This design was run with modified .lib files in place of the original ASAP7 PDK's. Gate delays, capacitances and power were changed (see the excerpt below), so these are not the results of the original ASAP7. The PDK's .lef, .gds and wire RC files are unchanged.

===== src/rtl/p3_fifo_reader.sv =====
`default_nettype none
// ============================================================================
// Module   : p3_fifo_reader
// Purpose  : Read-side consumer for the 17-bit p3 FIFO (RCLOCK domain).
//            Issues FIFO_RE, absorbs the one-cycle read latency in a
//            two-entry skid buffer and presents a valid/ready word stream.
//            FIFO bit DW marks end of frame. Supports flushing the rest of
//            a frame and counts frames delivered with M_LAST.
//            Optional build macro P3_FIFO_READER_LEN_CHECK_EN adds a
//            per-frame word limit (MAX_FRAME_WORDS) with truncation and a
//            sticky ERR_LEN flag.
// Revision : 1.0  initial release
// ============================================================================
module p3_fifo_reader #(
    parameter int DW              = 16,
    parameter int FCNT_W          = 16,
    parameter int MAX_FRAME_WORDS = 256
) (
    input  logic              RCLOCK,
    input  logic              RESET,
    input  logic [DW:0]       FIFO_Q,
    input  logic              FIFO_EMPTY,
    output logic              FIFO_RE,
    output logic [DW-1:0]     M_DATA,
    output logic              M_LAST,
    output logic              M_VALID,
    input  logic              M_READY,
    input  logic              FLUSH,
    output logic              BUSY_FLUSH,
    output logic [FCNT_W-1:0] FRAME_CNT,
    output logic              ERR_LEN
);

    localparam logic [1:0] c_ST_IDLE    = 2'd0;
    localparam logic [1:0] c_ST_INFRAME = 2'd1;
    localparam logic [1:0] c_ST_FLUSH   = 2'd2;

    logic [1:0]        r_state;
    logic [1:0]        w_state_nxt;
    logic [DW:0]       r_buf0;       // head entry
    logic [DW:0]       r_buf1;       // second entry
    logic [1:0]        r_occ;        // 0..2 buffered words
    logic              r_inflight;   // read issued last cycle, data on FIFO_Q now
    logic [FCNT_W-1:0] r_frame_cnt;
    logic              r_busy_flush;

    logic              w_pop;
    logic              w_force_last;
    logic              w_pop_last;
    logic              w_len_trunc;
    logic              w_flush_start;
    logic              w_disc_last;
    logic              w_push;
    logic [2:0]        w_used;
    logic [2:0]        w_limit;

    assign M_VALID = (r_occ != 2'd0);
    assign M_DATA  = r_buf0[DW-1:0];
    assign M_LAST  = r_buf0[DW] | w_force_last;

    assign w_pop      = M_VALID && M_READY;
    assign w_pop_last = w_pop && M_LAST;

    // A slot freed by this cycle's pop is usable by the read issued now, so
    // a steady stream with M_READY held high runs at one word per cycle.
    assign w_used  = {1'b0, r_occ} + {2'b00, r_inflight};
    assign w_limit = 3'd2 + {2'b00, w_pop};
    assign FIFO_RE = !FIFO_EMPTY && !RESET && (w_used < w_limit);

    // A handshake in the flush cycle wins; if that word closed the frame the
    // flush request has nothing left to drop.
    assign w_flush_start = (r_state != c_ST_FLUSH) &&
                           ((FLUSH && !w_pop_last) || w_len_trunc);

    // Arriving words go to the buffer only outside flush handling.
    assign w_push = r_inflight && (r_state != c_ST_FLUSH) && !w_flush_start;

    // Detect an end-of-frame among everything discarded at flush entry.
    always_comb begin
        w_disc_last = r_inflight && FIFO_Q[DW];
        if (r_occ == 2'd2) begin
            w_disc_last = w_disc_last || r_buf1[DW];
        end
        if ((r_occ != 2'd0) && !w_pop) begin
            w_disc_last = w_disc_last || r_buf0[DW];
        end
    end

    // Next-state logic for frame tracking and flush handling.
    always_comb begin
        w_state_nxt = r_state;
        case (r_state)
            c_ST_IDLE, c_ST_INFRAME: begin
                if (w_flush_start) begin
                    w_state_nxt = w_disc_last ? c_ST_IDLE : c_ST_FLUSH;
                end else if (w_pop) begin
                    w_state_nxt = w_pop_last ? c_ST_IDLE : c_ST_INFRAME;
                end
            end
            c_ST_FLUSH: begin
                if (r_inflight && FIFO_Q[DW]) begin
                    w_state_nxt = c_ST_IDLE;
                end
            end
            default: w_state_nxt = c_ST_IDLE;
        endcase
    end

    // State register and registered flush-busy flag.
    always_ff @(posedge RCLOCK or posedge RESET) begin
        if (RESET) begin
            r_state      <= c_ST_IDLE;
            r_busy_flush <= 1'b0;
        end else begin
            r_state      <= w_state_nxt;
            r_busy_flush <= (w_state_nxt == c_ST_FLUSH);
        end
    end

    assign BUSY_FLUSH = r_busy_flush;

    // Outstanding-read tracker: data for a read issued now arrives next cycle.
    always_ff @(posedge RCLOCK or posedge RESET) begin
        if (RESET) begin
            r_inflight <= 1'b0;
        end else begin
            r_inflight <= FIFO_RE;
        end
    end

    // Two-entry in-order skid buffer; flush entry empties it in one edge.
    always_ff @(posedge RCLOCK or posedge RESET) begin
        if (RESET) begin
            r_buf0 <= '0;
            r_buf1 <= '0;
            r_occ  <= 2'd0;
        end else if (w_flush_start) begin
            r_occ <= 2'd0;
        end else begin
            case ({w_push, w_pop})
                2'b10: begin
                    if (r_occ == 2'd0) begin
                        r_buf0 <= FIFO_Q;
                    end else begin
                        r_buf1 <= FIFO_Q;
                    end
                    r_occ <= r_occ + 2'd1;
                end
                2'b01: begin
                    r_buf0 <= r_buf1;
                    r_occ  <= r_occ - 2'd1;
                end
                2'b11: begin
                    if (r_occ == 2'd1) begin
                        r_buf0 <= FIFO_Q;
                    end else begin
                        r_buf0 <= r_buf1;
                        r_buf1 <= FIFO_Q;
                    end
                end
                default: begin
                end
            endcase
        end
    end

    // Count frames closed by a delivered M_LAST word; wraps naturally.
    always_ff @(posedge RCLOCK or posedge RESET) begin
        if (RESET) begin
            r_frame_cnt <= '0;
        end else if (w_pop_last) begin
            r_frame_cnt <= r_frame_cnt + 1'b1;
        end
    end

    assign FRAME_CNT = r_frame_cnt;

`ifdef P3_FIFO_READER_LEN_CHECK_EN
    localparam int                  c_WCNT_W    = $clog2(MAX_FRAME_WORDS + 1);
    localparam logic [c_WCNT_W-1:0] c_WCNT_LAST = c_WCNT_W'(MAX_FRAME_WORDS - 1);

    logic [c_WCNT_W-1:0] r_wcnt;
    logic                r_err_len;

    // Head word is the frame's last permitted word: close the frame there.
    assign w_force_last = M_VALID && (r_wcnt == c_WCNT_LAST);
    assign w_len_trunc  = w_pop && w_force_last && !r_buf0[DW];

    // Words delivered in the current frame; cleared on frame end or flush.
    always_ff @(posedge RCLOCK or posedge RESET) begin
        if (RESET) begin
            r_wcnt <= '0;
        end else if ((r_state == c_ST_FLUSH) || w_flush_start || w_pop_last) begin
            r_wcnt <= '0;
        end else if (w_pop) begin
            r_wcnt <= r_wcnt + 1'b1;
        end
    end

    // Sticky length-error flag, cleared only by reset.
    always_ff @(posedge RCLOCK or posedge RESET) begin
        if (RESET) begin
            r_err_len <= 1'b0;
        end else if (w_len_trunc) begin
            r_err_len <= 1'b1;
        end
    end

    assign ERR_LEN = r_err_len;
`else
    // No length limit in this build; the parameter stays in the interface so
    // both builds share one parameter list.
    assign w_force_last = 1'b0 & (MAX_FRAME_WORDS > 0);
    assign w_len_trunc  = 1'b0;
    assign ERR_LEN      = 1'b0;
`endif

endmodule
`default_nettype wire


===== config.mk =====
export PLATFORM = asap7
export DESIGN_NAME = p3_fifo_reader
export DESIGN_NICKNAME = d
export VERILOG_FILES = /design/src/rtl/p3_fifo_reader.sv
export SDC_FILE = /design/constraint.sdc
export NUM_CORES = 1
export LEC_CHECK = 0
export BUFFER_PORTS_ARGS = -buffer_cell BUFx2_ASAP7_75t_R
export CORE_AREA = 1 1 7.2 13.4
export CORNER = TC
export CTS_BUF_LIST = BUFx4_ASAP7_75t_R BUFx8_ASAP7_75t_R
export CTS_CLUSTER_SIZE = 30
export DETAILED_ROUTE_END_ITERATION = 6
export DIE_AREA = 0 0 8.2 14.4
export PLACE_DENSITY = 0.84
export SLEW_MARGIN = 20
export SYNTH_ARGS = -nofsm -noshare
export SYNTH_HDL_FRONTEND = slang
export SYNTH_SLANG_ARGS = --single-unit
export TC_NLDM_LIB_FILES = /design/modified/asap7sc7p5t_AO_RVT_TT_nldm_211120.lib /design/modified/asap7sc7p5t_INVBUF_RVT_TT_nldm_220122.lib /design/modified/asap7sc7p5t_OA_RVT_TT_nldm_211120.lib /design/modified/asap7sc7p5t_SIMPLE_RVT_TT_nldm_211120.lib /design/modified/asap7sc7p5t_SEQ_RVT_TT_nldm_220123.lib

===== constraint.sdc =====
# times in ps, capacitances in fF
create_clock -name RCLOCK -period 338 [get_ports RCLOCK]
set_clock_uncertainty 20 [all_clocks]
set_input_delay 33.8 -clock RCLOCK [delete_from_list [all_inputs] [get_ports RCLOCK]]
set_output_delay 33.8 -clock RCLOCK [all_outputs]
set_load 0.5 [all_outputs]

===== asap7_excerpts/config.mk =====
# Some lines of asap7/config.mk
# The design's config.mk overrides what is set with ?=.
export DONT_USE_CELLS          = *x1p*_ASAP7* *xp*_ASAP7*
export DONT_USE_CELLS          += SDF* ICG*
export MIN_ROUTING_LAYER       ?= M2
export MIN_CLK_ROUTING_LAYER   ?= M4
export MAX_ROUTING_LAYER       ?= M7

===== asap7_excerpts/tech.lef =====
# Some lines of asap7/lef/asap7_tech_1x_201209.lef
LAYER M1
  TYPE ROUTING ;
  DIRECTION VERTICAL ;
  PITCH 0.036 ;
  WIDTH 0.018 ;
END M1
LAYER M2
  TYPE ROUTING ;
  DIRECTION HORIZONTAL ;
  WIDTH 0.018 ;
  PITCH 0.045 0.036 ;
END M2
LAYER M3
  TYPE ROUTING ;
  DIRECTION VERTICAL ;
  PITCH 0.036 ;
  WIDTH 0.018 ;
END M3
LAYER M4
  TYPE ROUTING ;
  DIRECTION HORIZONTAL ;
  PITCH 0.048 ;
  WIDTH 0.024 ;
END M4
LAYER M5
  TYPE ROUTING ;
  DIRECTION VERTICAL ;
  PITCH 0.048 ;
  WIDTH 0.024 ;
END M5
LAYER M6
  TYPE ROUTING ;
  DIRECTION HORIZONTAL ;
  PITCH 0.064 ;
  WIDTH 0.032 ;
END M6
LAYER M7
  TYPE ROUTING ;
  DIRECTION VERTICAL ;
  PITCH 0.064 ;
  WIDTH 0.032 ;
  TYPE ROUTING ;
  DIRECTION VERTICAL ;
END M7
# Some lines of asap7/lef/asap7sc7p5t_28_R_1x_220121a.lef
SITE asap7sc7p5t
  CLASS CORE ;
  SIZE 0.054 BY 0.270 ;
END asap7sc7p5t

===== asap7_excerpts/setRC.tcl =====
# Some lines of asap7/setRC.tcl
# Resistance in kohm and capacitance in fF, per um of wire. Final timing uses extracted values instead.
set_layer_rc -layer M2 -resistance 4.62311E-02 -capacitance 1.84542E-01
set_layer_rc -layer M3 -resistance 3.63251E-02 -capacitance 1.53955E-01
set_layer_rc -layer M4 -resistance 2.03083E-02 -capacitance 1.89434E-01
set_layer_rc -layer M5 -resistance 1.93005E-02 -capacitance 1.71593E-01
set_layer_rc -layer M6 -resistance 1.18619E-02 -capacitance 1.76146E-01
set_layer_rc -layer M7 -resistance 1.25311E-02 -capacitance 1.47030E-01
set_wire_rc -signal -resistance 3.23151E-02 -capacitance 1.73323E-01
set_wire_rc -clock -resistance 5.13971E-02 -capacitance 1.44549E-01

===== asap7_excerpts/modified/cells.lib =====
/* modified .lib (not the original values) */
/* An excerpt, not the whole library; the values are the modified ones that the flow read. Cells:
   for some kinds of gate, the type with the most instances after synthesis of the first run. It
   also covers part of the worst setup path after layout of the first run. Delay tables are given
   for some arcs of that path, cut to the rows and columns near its slews and loads. Where several
   tables fit an arc's edges, the slowest sets its delay; tables that set no delay on this path are
   left out. Further tables are examples, with their first few index points only. Units and nominal
   conditions, the same in each file, are given once. Everything else is left out. */
/* /design/modified/asap7sc7p5t_AO_RVT_TT_nldm_211120.lib (modified) */
library (asap7sc7p5t_AO_RVT_TT_nldm_211120) {
  delay_model : table_lookup;
  capacitive_load_unit (1,ff);
  leakage_power_unit : "1pW";
  time_unit : "1ps";
  voltage_unit : "1V";
  nom_voltage : 0.7;
  lu_table_template (delay_template_7x7_x1) {
    variable_1 : input_net_transition;
    variable_2 : total_output_net_capacitance;
  }
  power_lut_template (power_template_7x7_x1) {
    variable_1 : input_transition_time;
    variable_2 : total_output_net_capacitance;
  }
  cell (AO21x1_ASAP7_75t_R) {
    area : 0.08748;
    leakage_power () {
      value : 128.613;
    }
    pin (Y) {
      direction : output;
      function : "(A1 * A2) + (B)";
      max_capacitance : 46.08;
      timing () {
        related_pin : "B";
        timing_sense : positive_unate;
        timing_type : combinational;
        when : "(!A1 * A2)";
        cell_fall (delay_template_7x7_x1) {
          index_1 ("10, 20");
          index_2 ("0.72, 1.44");
          values ( \
            "14.1174, 16.0703", \
            "15.7551, 17.6951" \
          );
        }
      }
      internal_power () {
        related_pin : "B";
        when : "(!A1 * !A2)";
        rise_power (power_template_7x7_x1) {
          index_1 ("5, 10, 20");
          index_2 ("0.72, 1.44, 2.88");
          values ( \
            "0.165758, 0.172407, 0.17785", \
            "0.158936, 0.165209, 0.170852", \
            "0.152251, 0.157538, 0.164659" \
          );
        }
      }
    }
    pin (A1) {
      direction : input;
      capacitance : 0.739513;
    }
    pin (A2) {
      direction : input;
      capacitance : 0.758127;
    }
    pin (B) {
      direction : input;
      capacitance : 0.75908;
    }
  }
}
/* /design/modified/asap7sc7p5t_INVBUF_RVT_TT_nldm_220122.lib (modified) */
library (asap7sc7p5t_INVBUF_RVT_TT_nldm_211120) {
  lu_table_template (delay_template_7x7_x1) {
    variable_1 : input_net_transition;
    variable_2 : total_output_net_capacitance;
  }
  power_lut_template (power_template_7x7_x1) {
    variable_1 : input_transition_time;
    variable_2 : total_output_net_capacitance;
  }
  cell (BUFx2_ASAP7_75t_R) {
    area : 0.0729;
    leakage_power () {
      value : 245.567;
    }
    pin (Y) {
      direction : output;
      function : "A";
      max_capacitance : 92.16;
      timing () {
        related_pin : "A";
        timing_sense : positive_unate;
        timing_type : combinational;
        cell_rise (delay_template_7x7_x1) {
          index_1 ("5, 10, 20");
          index_2 ("1.44, 2.88");
          values ( \
            "8.91233, 10.6572", \
            "9.84786, 11.5561", \
            "11.548, 13.2678" \
          );
        }
      }
    }
    pin (A) {
      direction : input;
      capacitance : 0.705248;
    }
  }
  cell (INVx1_ASAP7_75t_R) {
    area : 0.04374;
    leakage_power () {
      value : 84.9236;
    }
    pin (Y) {
      direction : output;
      function : "!A";
      max_capacitance : 46.08;
      timing () {
        related_pin : "A";
        timing_sense : negative_unate;
        timing_type : combinational;
        cell_rise (delay_template_7x7_x1) {
          index_1 ("10, 20, 40");
          index_2 ("0.72, 1.44, 2.88");
          values ( \
            "7.22047, 9.6412, 14.3697", \
            "9.62236, 12.6729, 17.5666", \
            "13.0226, 17.1798, 23.436" \
          );
        }
      }
      internal_power () {
        related_pin : "A";
        rise_power (power_template_7x7_x1) {
          index_1 ("5, 10, 20");
          index_2 ("0.72, 1.44, 2.88");
          values ( \
            "0.145891, 0.149708, 0.152287", \
            "0.139484, 0.143086, 0.144188", \
            "0.137238, 0.139514, 0.14404" \
          );
        }
      }
    }
    pin (A) {
      direction : input;
      capacitance : 0.60133;
    }
  }
}
/* /design/modified/asap7sc7p5t_OA_RVT_TT_nldm_211120.lib (modified) */
library (asap7sc7p5t_OA_RVT_TT_nldm_211120) {
  lu_table_template (delay_template_7x7_x1) {
    variable_1 : input_net_transition;
    variable_2 : total_output_net_capacitance;
  }
  cell (OA21x2_ASAP7_75t_R) {
    area : 0.10206;
    leakage_power () {
      value : 270.289;
    }
    pin (Y) {
      direction : output;
      function : "(A1 * B) + (A2 * B)";
      max_capacitance : 92.16;
      timing () {
        related_pin : "A1";
        timing_sense : positive_unate;
        timing_type : combinational;
        cell_rise (delay_template_7x7_x1) {
          index_1 ("40, 80, 160");
          index_2 ("11.52, 23.04, 46.08");
          values ( \
            "30.9301, 44.2718, 70.7739", \
            "35.5079, 48.9152, 75.4128", \
            "41.7338, 55.1078, 81.7667" \
          );
        }
      }
    }
    pin (A1) {
      direction : input;
      capacitance : 0.715542;
    }
    pin (A2) {
      direction : input;
      capacitance : 0.754509;
    }
    pin (B) {
      direction : input;
      capacitance : 0.738724;
    }
  }
}
/* /design/modified/asap7sc7p5t_SIMPLE_RVT_TT_nldm_211120.lib (modified) */
library (asap7sc7p5t_SIMPLE_RVT_TT_nldm_211120) {
  lu_table_template (delay_template_7x7_x1) {
    variable_1 : input_net_transition;
    variable_2 : total_output_net_capacitance;
  }
  cell (AND2x2_ASAP7_75t_R) {
    area : 0.08748;
    leakage_power () {
      value : 140.799;
    }
    pin (Y) {
      direction : output;
      function : "(A * B)";
      max_capacitance : 92.16;
      timing () {
        related_pin : "B";
        timing_sense : positive_unate;
        timing_type : combinational;
        cell_rise (delay_template_7x7_x1) {
          index_1 ("10, 20, 40");
          index_2 ("5.76, 11.52, 23.04");
          values ( \
            "26.8986, 37.1351, 57.0429", \
            "29.5435, 39.7676, 59.7365", \
            "34.1157, 44.3033, 64.2782" \
          );
        }
        cell_fall (delay_template_7x7_x1) {
          index_1 ("20, 40, 80");
          index_2 ("1.44, 2.88, 5.76");
          values ( \
            "21.2041, 23.8936, 28.5129", \
            "26.8244, 29.6072, 34.2123", \
            "34.7405, 37.7052, 42.5761" \
          );
        }
      }
    }
    pin (A) {
      direction : input;
      capacitance : 0.454326;
    }
    pin (B) {
      direction : input;
      capacitance : 0.494743;
    }
  }
  cell (NAND2x1_ASAP7_75t_R) {
    area : 0.08748;
    leakage_power () {
      value : 124.993;
    }
    pin (Y) {
      direction : output;
      function : "(!A) + (!B)";
      max_capacitance : 46.08;
      timing () {
        related_pin : "A";
        timing_sense : negative_unate;
        timing_type : combinational;
        cell_rise (delay_template_7x7_x1) {
          index_1 ("5, 10, 20");
          index_2 ("0.72, 1.44");
          values ( \
            "6.33003, 8.13819", \
            "7.37642, 9.24394", \
            "9.60793, 11.4402" \
          );
        }
      }
    }
    pin (A) {
      direction : input;
      capacitance : 1.02979;
    }
    pin (B) {
      direction : input;
      capacitance : 1.02994;
    }
  }
  cell (NOR2x1_ASAP7_75t_R) {
    area : 0.08748;
    leakage_power () {
      value : 141.148;
    }
    pin (Y) {
      direction : output;
      function : "(!A * !B)";
      max_capacitance : 46.08;
      timing () {
        related_pin : "B";
        timing_sense : negative_unate;
        timing_type : combinational;
        cell_fall (delay_template_7x7_x1) {
          index_1 ("80, 160");
          index_2 ("0.72, 1.44, 2.88");
          values ( \
            "13.7281, 17.6531, 23.871", \
            "18.3431, 23.699, 32.1584" \
          );
        }
      }
    }
    pin (A) {
      direction : input;
      capacitance : 1.1015;
    }
    pin (B) {
      direction : input;
      capacitance : 1.1189;
    }
  }
  cell (OR3x1_ASAP7_75t_R) {
    area : 0.08748;
    leakage_power () {
      value : 175.84;
    }
    pin (Y) {
      direction : output;
      function : "(A) + (B) + (C)";
      max_capacitance : 46.08;
      timing () {
        related_pin : "A";
        timing_sense : positive_unate;
        timing_type : combinational;
        cell_rise (delay_template_7x7_x1) {
          index_1 ("5, 10, 20");
          index_2 ("0.72, 1.44");
          values ( \
            "11.309, 13.9102", \
            "12.7333, 15.3297", \
            "15.1771, 17.7797" \
          );
        }
      }
    }
    pin (A) {
      direction : input;
      capacitance : 0.715726;
    }
    pin (B) {
      direction : input;
      capacitance : 0.669205;
    }
    pin (C) {
      direction : input;
      capacitance : 0.669551;
    }
  }
  cell (TIEHIx1_ASAP7_75t_R) {
    area : 0.04374;
    leakage_power () {
      value : 1.65721;
    }
    pin (H) {
      direction : output;
      function : "1";
    }
  }
  cell (XNOR2x2_ASAP7_75t_R) {
    area : 0.16038;
    leakage_power () {
      value : 439.959;
    }
    pin (Y) {
      direction : output;
      function : "(A * B) + (!A * !B)";
      max_capacitance : 92.16;
      timing () {
        related_pin : "A";
        timing_sense : positive_unate;
        timing_type : combinational;
        when : "B";
        cell_rise (delay_template_7x7_x1) {
          index_1 ("5, 10, 20");
          index_2 ("1.44, 2.88, 5.76");
          values ( \
            "21.6738, 25.3315, 31.6131", \
            "22.8165, 26.4738, 32.7566", \
            "25.0416, 28.6868, 34.9462" \
          );
        }
      }
    }
    pin (A) {
      direction : input;
      capacitance : 0.972655;
    }
    pin (B) {
      direction : input;
      capacitance : 0.940348;
    }
  }
}
/* /design/modified/asap7sc7p5t_SEQ_RVT_TT_nldm_220123.lib (modified) */
library (asap7sc7p5t_SEQ_RVT_TT_nldm_220123) {
  lu_table_template (delay_template_7x7) {
    variable_1 : input_net_transition;
    variable_2 : total_output_net_capacitance;
  }
  power_lut_template (passive_power_template_7x1) {
    variable_1 : input_transition_time;
  }
  cell (DFFASRHQNx1_ASAP7_75t_R) {
    area : 0.37908;
    leakage_power () {
      value : 305.868;
    }
    pin (QN) {
      direction : output;
      function : "IQN";
      max_capacitance : 46.08;
      timing () {
        related_pin : "CLK";
        timing_sense : non_unate;
        timing_type : rising_edge;
        cell_fall (delay_template_7x7) {
          index_1 ("10, 20, 40");
          index_2 ("5.76, 11.52");
          values ( \
            "55.1909, 69.676", \
            "57.4443, 71.9305", \
            "61.2443, 75.7408" \
          );
        }
      }
    }
    pin (CLK) {
      direction : input;
      capacitance : 0.578624;
      internal_power () {
        when : "(!D * !RESETN * !SETN * !QN)";
        rise_power (passive_power_template_7x1) {
          index_1 ("5, 10, 20");
          values ( \
            "0.509997, 0.504446, 0.495125" \
          );
        }
      }
    }
    pin (D) {
      direction : input;
      capacitance : 0.702099;
    }
    pin (RESETN) {
      direction : input;
      capacitance : 0.924737;
    }
    pin (SETN) {
      direction : input;
      capacitance : 1.34931;
    }
    ff (IQN,IQNN) {
      clear : "!SETN";
      clocked_on : "CLK";
      next_state : "!D";
      preset : "!RESETN";
    }
  }
}

(results with the modified .lib)
# Word level (Yosys, flattened, before mapping)
# Index checks and enable logic that the tools add are counted.
word_totals:
  elab_cells: 68
  ff_bits: 56
  out_inout_bits: 37
op_classes:
  muxes: 16
  n_eq_ne: 12
  n_reduce_logical: 26
  order_cmp: 1
  addsub: 5
  bitwise_logic: 1
op_table:
  columns: ["cell", "count"]
  rows:
  - ["two-way mux 17 bit", 4]
  - ["case mux 17 bit (3 select lines)", 1]
  - ["case mux 17 bit (2 select lines)", 1]
  - ["adder 16 x 1 -> 16 bit, second input constant", 1]
  - ["== test 2 bit, second input constant", 5]
  - ["logical AND 1 bit", 10]
  - ["two-way mux 2 bit", 5]
  - ["inequality test 2 bit, second input constant", 4]
  - ["case mux 2 bit (2 select lines)", 2]
  - ["== test 2 x 1 -> 1 bit, second input constant", 3]
  - ["nonzero test 3 bit", 2]
  - ["zero test 1 bit", 5]
  - ["zero test 2 bit", 2]
  - ["AND reduction 4 bit", 1]
  - ["nonzero test 2 bit", 2]
  - ["adder 2 x 1 -> 3 bit", 1]
  - ["adder 2 x 1 -> 3 bit, first input constant", 1]
  - ["< comparator 3 bit", 1]
  - ["two-way mux 1 bit", 3]
  - ["AND reduction 3 bit", 1]
  - ["adder 2 x 1 -> 2 bit, second input constant", 1]
  - ["logical OR 1 bit", 2]
  - ["OR reduction 2 bit", 1]
  - ["subtractor 2 x 1 -> 2 bit, second input constant", 1]
  - ["NOT 1 bit", 1]

# Logic depth before layout (Yosys ltp)
# Gate-level depths: netlist of the first run.
logic_depth:
  ltp_word: 11
  depth_mapped: 9
  ltp_nobuf: 6

# Worst setup path after synthesis of the first run
# OpenSTA, ideal clock, no wires.
synth_path:
  path_kind: "register to register"
  from: "reg r_frame_cnt[1], in the netlist FRAME_CNT[1]"
  to: "reg r_frame_cnt[15], in the netlist FRAME_CNT[15]"
  period_less_slack_ps: 247.4
  arrival_time_ps: 210.3
  stages_incl_launch_ff: 7
  setup_slack_ps: 90.6
  path_buffers: 1
  cell_sequence: "DFFASRHQNx1 -> OR5x1 -> OR4x1 -> BUFx3 -> OR4x1 -> NOR2x1 -> XNOR2x1"
synth_between:
  elab_chain_len: 1
synth_lines:
  columns: ["item", "line_no", "source"]
  rows:
  - ["start, declared", "44", "logic [FCNT_W-1:0] r_frame_cnt;"]
  - ["start signal, assigned", "172", "r_frame_cnt <= r_frame_cnt + 1'b1;"]
  - ["adder 16 x 1 -> 16 bit", "172", null]
# Every way passes these cells.
# A chain may end at the register's enable or synchronous reset.

# Worst setup path after layout of the first run
layout_path:
  from: "reg r_occ[1]"
  to: "reg r_buf0[11]"
layout_between:
  elab_chain_len: 11
layout_lines:
  columns: ["item", "line_no", "source"]
  rows:
  - ["start, declared", "42", "logic [1:0] r_occ;"]
  - ["start signal, assigned", "147", "r_occ <= r_occ + 2'd1;"]
  - ["start signal, assigned", "151", "r_occ <= r_occ - 2'd1;"]
  - ["nonzero test 2 bit", "57", "assign M_VALID = (r_occ != 2'd0);"]
  - ["logical AND 1 bit", "61", "assign w_pop = M_VALID && M_READY;"]
  - ["logical AND 1 bit", "62", "assign w_pop_last = w_pop && M_LAST;"]
  - ["zero test 1 bit", "73", "((FLUSH && !w_pop_last) || w_len_trunc);"]
  - ["logical AND 1 bit", "73", null]
  - ["logical AND 1 bit", "72", "assign w_flush_start = (r_state != c_ST_FLUSH) &&"]
  - ["zero test 1 bit", "76", "assign w_push = r_inflight && (r_state != c_ST_FLUSH) && !w_flush_start;"]
  - ["logical AND 1 bit", "76", null]
  - ["== test 2 bit or == test 2 x 1 -> 1 bit (tied branches)", "140", "case ({w_push, w_pop})"]
  - ["inequality test 2 bit (no line) or nonzero test 3 bit (tied branches)", null, null]
  - ["AND reduction 3 bit (no line)", null, null]
  - ["end signal, assigned", "150", "r_buf0 <= r_buf1;"]
  - ["end signal, assigned", "157", "r_buf0 <= r_buf1;"]
  - ["end, declared", "40", "logic [DW:0] r_buf0;"]
# Several ways; a longest one is shown, not always the timed one.

# The excerpt's cells in the synthesized netlist of the first run
synth_cell_usage:
  columns: ["cell", "count", "total_area_um2"]
  rows:
  - ["INVx1", 58, 2.537]
  - ["DFFASRHQNx1", 55, 20.849]
  - ["AO21x1", 37, 3.237]
  - ["OA21x2", 22, 2.245]
  - ["NOR2x1", 21, 1.837]
  - ["NAND2x1", 20, 1.750]
  - ["BUFx2", 15, 1.094]
  - ["XNOR2x2", 11, 1.764]
  - ["OR3x1", 10, 0.875]
  - ["AND2x2", 4, 0.350]
  - ["TIEHIx1", 1, 0.044]
  - ["types not in the excerpt (14)", 47, 5.657]
  - ["all cells", 301, 42.238]

# Cell delays on the worst setup path of the routed design of the first run
# Loads are pin plus wire capacitance. Wire resistance can move a delay away from a plain table lookup.
layout_launch:
  path_kind: "register to register"
  launch_clock_arrival_ps: 31.5
layout_path_arcs:
  columns: ["cell", "arc", "edge_in_out", "wire_delay_in_ps", "input_slew_ps", "fanout", "load_cap_fF", "arc_delay_ps"]
  rows:
  - ["DFFASRHQNx1", "CLK -> QN", "rise -> fall", 0.0, 17.3, 8, 8.26, 62.9]
  - ["AND2x2", "B -> Y", "fall -> fall", 0.5, 50.7, 6, 4.40, 33.9]
  - ["INVx1", "A -> Y", "fall -> rise", 0.5, 18.9, 3, 2.15, 14.7]
  - ["AND2x2", "B -> Y", "rise -> rise", 0.0, 19.5, 22, 17.31, 48.3]
  - ["OA21x2", "A1 -> Y", "rise -> rise", 2.1, 74.6, 33, 33.99, 57.1]
  - ["NOR2x1", "B -> Y", "rise -> fall", 8.1, 99.8, 1, 0.87, 15.7]
  - ["AO21x1", "B -> Y", "fall -> fall", 0.1, 17.0, 1, 1.01, 16.0]
layout_path_end:
  arrival_time_ps: 291.6
  required_ps: 345.1
  setup_slack_ps: 53.5

(results with the modified .lib)
==> results by group, run 1 <==
Floorplanning
  • # rows: 45
  • Die W: 8.20 µm
  • Die height: 14.4 µm
  • Ports: 59
  • Core area: 74.8 µm²
  • Starting Density: 0.565
  • Die area: 118 µm²

STA
  • RSZ-0062 raised after global routing: no
  • Max frequency: 3520 MHz
  • Max-slew violations: 0
  • Final cycle utilization of the critical path: 0.842
  • Post-layout min period: 284 ps
  • Final setup vio count: 0
  • WHS: 1.61 ps
  • Slew HR: 0.559
  • Setup TNS: 0 ps
  • Final hold vios: 0
  • Worst slew pin tran: 141 ps
  • Final WS setup: 53.5 ps

Global route
  • Pin count of the biggest net entering global routing: 56
  • Number of global-route vias before repair: 2843
  • First-pass GRT wire length: 1.25 mm
  • Gr ovfl total: 0
  • Tot GR Track Use: 0.0806

Critical path
  • CP max stage cell: DFFASRHQNx1
  • Crit path cell chain: AND2x2, INVx1, AND2x2, OA21x2, NOR2x1, AO21x1
  • Startpoint Class: flop
  • Slowest stage delay, CP: 63 ps
  • CP Capture Type: flop
  • RR Endpoint: r_buf0[11]
  • Setup CP Type: reg2reg
  • Worst Path Arrival: 292 ps
  • Crit path buffers/inverters: 1
  • Critical Path RT: 345 ps
  • Delay-heaviest family, CP: simple AND/OR/NAND/NOR gates
  • Critical path fanouts, max: 33
  • R2R Setup Slk: 54 ps
  • Top cell by count, worst path: AND2x2
  • Reg2reg start: r_occ[1]
  • R2R depth: 6

Synth
  • Yosys Warn Count: 1
  • Syn Std Cell Area: 42.2 µm²
  • Netlist cell types: 25
  • Register area share after synthesis: 0.494
  • FF+latch count, synth: 55
  • Syn Inst Count: 301
  • Ys async rst share: 1.00
  • Main synth FF type: DFFASRHQNx1
  • Syn_area_per_cell: 0.140 µm²

CTS
  • Root Driver: BUFx4
  • Worst-skew pair later-pin latency: 32 ps
  • Deepest clock path buffer count: 2
  • Postcts setup bufs: 0
  • CTS tree: built
  • Worst-path clk slew: 17 ps
  • Htree depth: 2
  • CTS Buf Count: 5
  • Sink Count: 55

Placement
  • Inst Count DP: 490
  • IO Port Bufs: 57
  • Post-DP HPWL: 573 µm
  • Placer congestion estimate: 0.546
  • Place WS: 61.9 ps

Power and ir drop
  • Worst VDD drop: 4860 µV
  • Leakage Power: 0.0468 µW
  • Sw frac: 0.259
  • P_sw: 316 µW
  • PwrDens: 23200 nW/µm²
  • Seq pwr share: 0.521
  • Comb pwr share: 0.380
  • Cell Int Power: 904 µW
  • Total Power: 1220 µW
  • Clock share of power: 0.100

Routing
  • Number of remaining DRC errors: 0
  • M2 Routed Length: 244 µm
  • WL final: 765 µm
  • Routed M4 length: 74 µm
  • M3 wire len: 411 µm
  • Vias: 3031
  • Initial DRC Count: 80
  • Detailed Routing Iterations Pass 1: 2
  • Via density: 5.86
  • Routed WL per cell: 1.48 µm
  • Routed Antenna Nets: 0

Cells and area
  • Layout cell share with drive strength beyond 1: 0.347
  • # fillers: 423
  • Reg area: 20.8 µm²
  • Area occupied by multi-input gates: 17.5 µm²
  • Most common cell after layout, fill and taps aside: BUFx2
  • Fin cells: 517
  • Net count, final: 448
  • # diodes: 0
  • Area growth, synth to finish: 24.7%
  • Most frequent cells in the layout: BUFx2, INVx1, DFFASRHQNx1, TIEHIx1, AO21x1

Run
  • Max Cap Violations: 0

Hold path
  • Hold crit path type: in2async

Outcome
  • Status: finished clean
-- how the worst max path moves through the flow --
stage	startpoint	end	depth (start not counted)
final	r_occ[1]	r_buf0[11]	6
after global routing	r_occ[1]	r_buf0[5]	6
after CTS	r_occ[1]	r_buf0[11]	6
after detailed placement	r_occ[1]	r_buf0[6]	6
after global placement	r_occ[1]	r_buf0[6]	6
after floorplan	FRAME_CNT[1]	FRAME_CNT[15]	6
-- cell type report --
cell class / count / area share
flip-flops and latches: 55 / 0.396
tie cells: 56 / 0.0465
well taps: 90 / 0.0498
clock buffers: 5 / 0.00969
inverters: 58 / 0.0484
multi-input cells: 169 / 0.332
repair buffers: 81 / 0.113
clock inverters: 3 / 0.00415
-- cell families after synthesis --
kind of cell              after synthesis  synth area share
and+or+nand+nor                        66             0.142
buffers and inverters                  75            0.0901
DFF                                    55             0.494
other                                   2           0.00207
xor gates and xnor gates               15            0.0583
AOI/OAI and AO/OA                      88             0.214
-- cell usage after synthesis (5+ instances only) --
library cell | n | area, µm²
XNOR2x2 | 11 | 1.76
OA21x2 | 22 | 2.25
OAI21x1 | 5 | 0.583
INVx1 | 58 | 2.54
OR3x1 | 10 | 0.875
BUFx2 | 15 | 1.09
DFFASRHQNx1 | 55 | 20.8
AO21x1 | 37 | 3.24
NOR2x1 | 21 | 1.84
OA211x2 | 19 | 2.22
NAND2x1 | 20 | 1.75
-- through the flow --
step / instance area (µm²) / util
after floorplan: 44.6 / -
after global placement: 50.6 / 0.676
after detailed placement: 50.6 / 0.676
after CTS: 52.7 / 0.704
after global routing: 52.7 / 0.704
final: 52.7 / 0.704
-- worst min-delay path, cell delays in order --
cell	delay (ps)
BUFx2	9
INVx2	4
BUFx3	28
-- power groups by stage --
stage / registers, µW / clock network (µW) / logic (µW)
CTS: 635 / 124 / 464
finish: 635 / 122 / 463
detailed placement: 644 / 0 / 457
floorplan: 633 / 0 / 364
global route: 640 / 128 / 481
global placement: 642 / 0 / 450
-- sequential cells by signal (all words and copies together), names as in the netlist --
| register | cells |
|---|---|
| r_state | 1 |
| r_inflight | 1 |
| r_buf1 | 17 |
| r_buf0 | 17 |
| FRAME_CNT | 16 |
| BUSY_FLUSH | 1 |
| r_occ | 2 |
-- timing repair --
action,CTS,global route
gates resized for setup,0,0
endpoints found under the hold margin,18,0
hold buffers,19,0
-- per-layer routing --
layer | vias up | part of all wire | GRT usage
M3 | 177 | 0.54 | 0.176
M6 | 0 | 0 | 0
M1 | 1154 | - | -
M7 | - | 0 | 0
M4 | 38 | 0.097 | 0.0282
M2 | 1662 | 0.32 | 0.156
M5 | 0 | 0.044 | 0.0330
Note: power is estimated with default switching activity, not from simulation.
==> inputs of run 2 (changes only) <==
--- a/config.mk
+++ b/config.mk
@@ -6,13 +6,13 @@
 export NUM_CORES = 1
 export LEC_CHECK = 0
 export BUFFER_PORTS_ARGS = -buffer_cell BUFx2_ASAP7_75t_R
-export CORE_AREA = 1 1 7.2 13.4
+export CORE_AREA = 1 1 7.5 14.1
 export CORNER = TC
 export CTS_BUF_LIST = BUFx4_ASAP7_75t_R BUFx8_ASAP7_75t_R
 export CTS_CLUSTER_SIZE = 30
 export DETAILED_ROUTE_END_ITERATION = 6
-export DIE_AREA = 0 0 8.2 14.4
-export PLACE_DENSITY = 0.84
+export DIE_AREA = 0 0 8.5 15.1
+export PLACE_DENSITY = 0.81
 export SLEW_MARGIN = 20
 export SYNTH_ARGS = -nofsm -noshare
 export SYNTH_HDL_FRONTEND = slang
==> constraint.sdc (replaced) <==
# times in ps, capacitances in fF
create_clock -name RCLOCK -period 250 [get_ports RCLOCK]
set_clock_uncertainty 20 [all_clocks]
set_input_delay 25 -clock RCLOCK [delete_from_list [all_inputs] [get_ports RCLOCK]]
set_output_delay 25 -clock RCLOCK [all_outputs]
set_load 0.5 [all_outputs]
(results with the modified .lib)
==> results by group, run 2 (same netlist as run 1, synthesis figures left out) <==
STA
  • Worst slew pin tran: 97.9 ps (-43.1 ps)
  • Final cycle utilization of the critical path: 0.953 (+0.111)
  • Setup TNS: 0 ps (unchanged)
  • Max frequency: 4200 MHz (+19%)
  • Slew HR: 0.694 (+0.135)
  • Final hold vios: 0 (unchanged)
  • Post-layout min period: 238 ps (-46.3 ps)
  • Max-slew violations: 0 (unchanged)
  • Final setup vio count: 0 (unchanged)
  • RSZ-0062 raised after global routing: no

Critical path
  • Worst Path Arrival: 237 ps (-55 ps)
  • Reg2reg start: FRAME_CNT[2]
  • Critical path fanouts, max: 3 (-91%)
  • Setup CP Type: reg2reg
  • Startpoint Class: flop
  • CP Capture Type: flop
  • Slowest stage delay, CP: 45 ps (-18 ps)
  • Crit path cell chain: OR5x1, OR4x1, OR4x1, NOR2x1, XNOR2x1
  • R2R depth: 5 (-1)
  • CP startpoint: FRAME_CNT[2]
  • R2R Setup Slk: 12 ps (-42 ps)
  • Top cell by count, worst path: OR4x1
  • Critical Path RT: 249 ps (-97 ps)
  • RR Endpoint: FRAME_CNT[15]
  • CP max stage cell: OR5x1

CTS
  • CTS tree: built
  • Deepest clock path buffer count: 2 (unchanged)
  • Sink Count: 55 (unchanged)
  • Root Driver: BUFx4
  • Worst-skew pair later-pin latency: 32 ps (about the same)
  • Worst-path clk slew: 18 ps (about the same)
  • CTS Buf Count: 5 (unchanged)
  • Postcts setup bufs: 0 (unchanged)
  • Htree depth: 2 (unchanged)

Cells and area
  • # diodes: 0 (unchanged)
  • Most frequent cells in the layout: BUFx2, INVx1, DFFASRHQNx1, TIEHIx1, AO21x1
  • Net count, final: 484 (+8.0%)
  • Most common cell after layout, fill and taps aside: BUFx2
  • Area growth, synth to finish: 32.0%
  • Design Area, Final: 55.8 µm² (+5.9%)
  • Layout cell share with drive strength beyond 1: 0.400 (+0.0530)

Floorplanning
  • Core area: 83.3 µm² (+11%)
  • Ports: 59 (unchanged)
  • Die height: 15.1 µm (+4.9%)
  • Starting Density: 0.507 (-0.0575)
  • Die W: 8.50 µm (+3.7%)
  • Die area: 128 µm² (+8.7%)
  • # rows: 48 (+6.7%)

Global route
  • Gr ovfl total: 0 (unchanged)
  • Pin count of the biggest net entering global routing: 36 (-36%)
  • Number of global-route vias before repair: 2934 (+3.2%)
  • First-pass GRT wire length: 1.32 mm (+5.3%)
  • Tot GR Track Use: 0.0802 (-0.000327)

Hold path
  • Hold crit path type: in2async

Power and ir drop
  • PwrDens: 30600 nW/µm² (+32%)
  • Leakage Power: 0.0531 µW (+13%)
  • Worst VDD drop: 8950 µV (+84%)

Outcome
  • Status: finished clean

Routing
  • Routed WL per cell: 1.44 µm (-2.9%)
  • Via density: 5.61 (-4.3%)
  • Routed Antenna Nets: 0 (unchanged)
  • Vias: 3135 (+3.4%)
  • WL final: 803 µm (+5.0%)
  • Initial DRC Count: 79 (-1.3%)
  • Number of remaining DRC errors: 0 (unchanged)
  • Detailed Routing Iterations Pass 1: 3 (+1)

Run
  • Max Cap Violations: 0 (unchanged)

Placement
  • Post-DP HPWL: 571 µm (-0.33%)
  • Placer congestion estimate: 0.548 (+0.42%)
  • IO Port Bufs: 57 (unchanged)
  • Placed cell area: 51.9 µm² (+2.7%)
## run 2: cell count changes in the layout (fill, tap and decap cells not counted)
| cell | delta |
|---|---|
| INVx2 | +1 |
| INVx4 | +1 |
| BUFx3 | +10 |
| INVx1 | -1 |
| BUFx6f | +2 |
| INVx5 | -1 |
| BUFx2 | +24 |
## run 2: metrics by stage
step                      setup slack (ps)   util  instances  hold WS [ps]  power [µW]
after floorplan                       2.63      -        355          10.3        1350
after global placement                16.2  0.623        508          19.5        1530
after detailed placement              12.0  0.623        508          19.7        1530
after CTS                             12.7  0.667        556         0.260        1710
after global routing                  8.22  0.670        559        0.0408        1750
final                                 11.8  0.670        559         0.614        1700
## run 2: power by group
part           total, µW  internal, µW  leakage (µW)  switching (µW)
logic                697           441        0.0413             256
registers            845           762        0.0104            82.4
clock network        164          68.2       0.00146            95.3
## run 2: cell type report
class,count,area [µm²]
Tap cell,96,2.80
Tie cell,56,2.45
Clock inverter,3,0.219
Timing Repair Buffer,117,8.89
Fill cell,471,27.5
Inverter,58,2.55
Clock buffer,5,0.510
Multi-Input combinational cell,169,17.5
Sequential cell,55,20.8
## run 2: worst max path at each step
stage	endpoint	slack, ps
2_1_floorplan	FRAME_CNT[15]	3
3_3_place_gp	FRAME_CNT[15]	16
3_5_place_dp	FRAME_CNT[15]	12
4_1_cts	FRAME_CNT[15]	13
5_1_grt	FRAME_CNT[10]	8
6_report	FRAME_CNT[15]	12
## run 2: worst max-delay path, delay by kind of cell, from the launching register on
family	cells	cell delay, ps
xor+xnor	1	22
flops	1	44
simple gates	4	138
## run 2: repair_timing
| action | 4_1_cts | 5_1_grt |
|---|---|---|
| hold buffers | 40 | 3 |
| hold endpoints to repair | 56 | 3 |
| gates resized for setup | 0 | 0 |
## run 2: metal layers
layer,global-route usage,share of wire,wire length [µm],vias up
M7,0,0,0,-
M1,-,-,-,1226
M4,0.0285,0.11,89,26
M3,0.169,0.52,416,205
M2,0.170,0.34,274,1678
M6,0,0,0,0
M5,0.0248,0.027,22,0
==> inputs of run 3 (changes only) <==
--- a/config.mk
+++ b/config.mk
@@ -6,13 +6,13 @@
 export NUM_CORES = 1
 export LEC_CHECK = 0
 export BUFFER_PORTS_ARGS = -buffer_cell BUFx2_ASAP7_75t_R
-export CORE_AREA = 1 1 7.5 14.1
+export CORE_AREA = 1 1 7.2 13.4
 export CORNER = TC
 export CTS_BUF_LIST = BUFx4_ASAP7_75t_R BUFx8_ASAP7_75t_R
 export CTS_CLUSTER_SIZE = 30
 export DETAILED_ROUTE_END_ITERATION = 6
-export DIE_AREA = 0 0 8.5 15.1
-export PLACE_DENSITY = 0.81
+export DIE_AREA = 0 0 8.2 14.4
+export PLACE_DENSITY = 0.84
 export SLEW_MARGIN = 20
 export SYNTH_ARGS = -nofsm -noshare
 export SYNTH_HDL_FRONTEND = slang
==> constraint.sdc (replaced) <==
# times in ps, capacitances in fF
create_clock -name RCLOCK -period 270 [get_ports RCLOCK]
set_clock_uncertainty 20 [all_clocks]
set_input_delay 27 -clock RCLOCK [delete_from_list [all_inputs] [get_ports RCLOCK]]
set_output_delay 27 -clock RCLOCK [all_outputs]
set_load 0.5 [all_outputs]
(results with the modified .lib)
==> results by group, run 3 (same netlist as run 1, synthesis figures left out) <==
Outcome
  • Status: finished clean

Cells and area
  • # fillers: 368 (-22%)
  • Layout cell share with drive strength beyond 1: 0.381 (-0.0182)
  • Most frequent cells in the layout: BUFx2, INVx1, DFFASRHQNx1, TIEHIx1, AO21x1
  • Final design utilization: 0.731 (+0.0612)
  • Most common cell after layout, fill and taps aside: BUFx2
  • Net count, final: 472 (-2.5%)
  • Area occupied by multi-input gates: 17.5 µm² (unchanged)
  • Area growth, synth to finish: 29.4%
  • # diodes: 0 (unchanged)
  • Reg area: 20.8 µm² (unchanged)

STA
  • Post-layout min period: 256 ps (+17.9 ps)
  • WHS: 0.614 ps (-0.000299 ps)
  • Final setup vio count: 0 (unchanged)
  • Setup TNS: 0 ps (unchanged)
  • RSZ-0062 raised after global routing: no
  • Slew HR: 0.625 (-0.0692)
  • Max-slew violations: 0 (unchanged)
  • Max frequency: 3910 MHz (-7.0%)
  • Worst slew pin tran: 120 ps (+22.1 ps)
  • Final cycle utilization of the critical path: 0.948 (-0.00441)
  • Final hold vios: 0 (unchanged)

Floorplanning
  • Die area: 118 µm² (-8.0%)
  • Die W: 8.20 µm (-3.5%)
  • Core area: 74.8 µm² (-10%)
  • # rows: 45 (-6.3%)
  • Starting Density: 0.565 (+0.0575)
  • Ports: 59 (unchanged)
  • Die height: 14.4 µm (-4.6%)

Power and ir drop
  • Total Power: 1560 µW (-8.7%)
  • Worst VDD drop: 5740 µV (-36%)
  • Leakage Power: 0.0510 µW (-4.0%)
  • PwrDens: 28500 nW/µm² (-6.8%)

Critical path
  • Critical Path RT: 268 ps (+20 ps)
  • Crit path cell chain: OR3x1, OR5x1, OR4x1, NOR2x1, XNOR2x1
  • Slowest stage delay, CP: 54 ps (+9 ps)
  • CP max stage cell: OR5x1
  • Critical path fanouts, max: 5 (+2)
  • CP Capture Type: flop
  • Setup CP Type: reg2reg
  • Startpoint Class: flop
  • Worst Path Arrival: 254 ps (+18 ps)

Routing
  • Detailed Routing Iterations Pass 1: 3 (unchanged)
  • Number of remaining DRC errors: 0 (unchanged)
  • WL final: 837 µm (+4.2%)
  • Vias: 3154 (+0.61%)
  • Routed WL per cell: 1.55 µm (+7.7%)
  • Initial DRC Count: 102 (+29%)
  • Routed Antenna Nets: 0 (unchanged)
  • Via density: 5.83 (+4.0%)

CTS
  • Postcts setup bufs: 0 (unchanged)
  • CTS tree: built
  • Cts hold-fix bufs: 39 (-2.5%)
  • Deepest clock path buffer count: 2 (unchanged)
  • Sink Count: 55 (unchanged)
  • Cts repair resizes: 0 (unchanged)
  • Worst-path clk slew: 19 ps (about the same)
  • Htree depth: 2 (unchanged)
  • Worst-skew pair later-pin latency: 33 ps (about the same)
  • CTS Buf Count: 5 (unchanged)
  • Root Driver: BUFx4

Run
  • Max Cap Violations: 0 (unchanged)

Placement
  • Placer congestion estimate: 0.536 (-2.3%)
  • Post-DP HPWL: 611 µm (+7.0%)
  • IO Port Bufs: 57 (unchanged)

Global route
  • Pin count of the biggest net entering global routing: 35 (-2.8%)
  • Gr ovfl total: 0 (unchanged)
  • Tot GR Track Use: 0.0918 (+0.0116)
  • Number of global-route vias before repair: 3175 (+8.2%)
  • First-pass GRT wire length: 1.41 mm (+7.1%)

Hold path
  • Hold crit path type: in2async
[run 3: cell count changes in the layout (fill, tap and decap cells not counted)]
| cell | previous run | this run |
|---|---|---|
| BUFx2 | 100 | 96 |
| BUFx3 | 15 | 6 |
| BUFx6f | 2 | 3 |
| INVx1 | 57 | 58 |
| INVx2 | 2 | 1 |
| INVx4 | 1 | 0 |
| INVx5 | 0 | 1 |
[run 3: final timing paths]
| check | end | slack, ps | depth (start not counted) | startpoint |
|---|---|---|---|---|
| setup / recovery | FRAME_CNT[15] | 14 | 5 | FRAME_CNT[5] |
| hold / removal | r_inflight | 0.6 | 2 | RESET |
| setup reg to reg | FRAME_CNT[15] | 14 | 5 | FRAME_CNT[5] |
| hold reg to reg | FRAME_CNT[15] | 22 | 1 | FRAME_CNT[15] |
| max in group asynchronous | FRAME_CNT[8] | 174 | 3 | RESET |
| min in group RCLOCK | r_occ[1] | 2 | 4 | FLUSH |
[run 3: layout make-up]
type	instances	area share
inverter	58	0.0467
tap	90	0.0480
clock buffer	5	0.00934
multi-input combinational	169	0.320
clock inverter	3	0.00400
sequential	55	0.381
tie	56	0.0448
timing repair buffer	105	0.146
[run 3: power by group]
group          internal [µW]  total, µW  switching, µW
Combinational            384        617            233
Sequential               706        788           81.9
Clock                   63.5        153           89.1
Total                   1150       1560            404
[run 3: critical path, delay by kind of cell (launching register included)]
family	cells	cell delay (ps)
xor+xnor	1	21
simple gates	4	151
flops	1	49
[run 3: routing by layer]
| layer | GRT usage | up-vias | routed length, µm |
|---|---|---|---|
| M7 | 0 | - | 0 |
| M5 | 0.0365 | 0 | 36 |
| M4 | 0.0303 | 40 | 74 |
| M1 | - | 1203 | - |
| M6 | 0 | 0 | 0 |
| M3 | 0.210 | 182 | 480 |
| M2 | 0.167 | 1729 | 245 |
[run 3: through the flow]
stage | setup slack, ps | instance area, µm² | std cells
5_1_grt | 8.65 | 54.7 | 541
6_report | 14.0 | 54.7 | 541
4_1_cts | 14.4 | 54.7 | 541
3_5_place_dp | 13.7 | 51.1 | 494
3_3_place_gp | 19.6 | 51.1 | 494
2_1_floorplan | 22.6 | 44.6 | 355
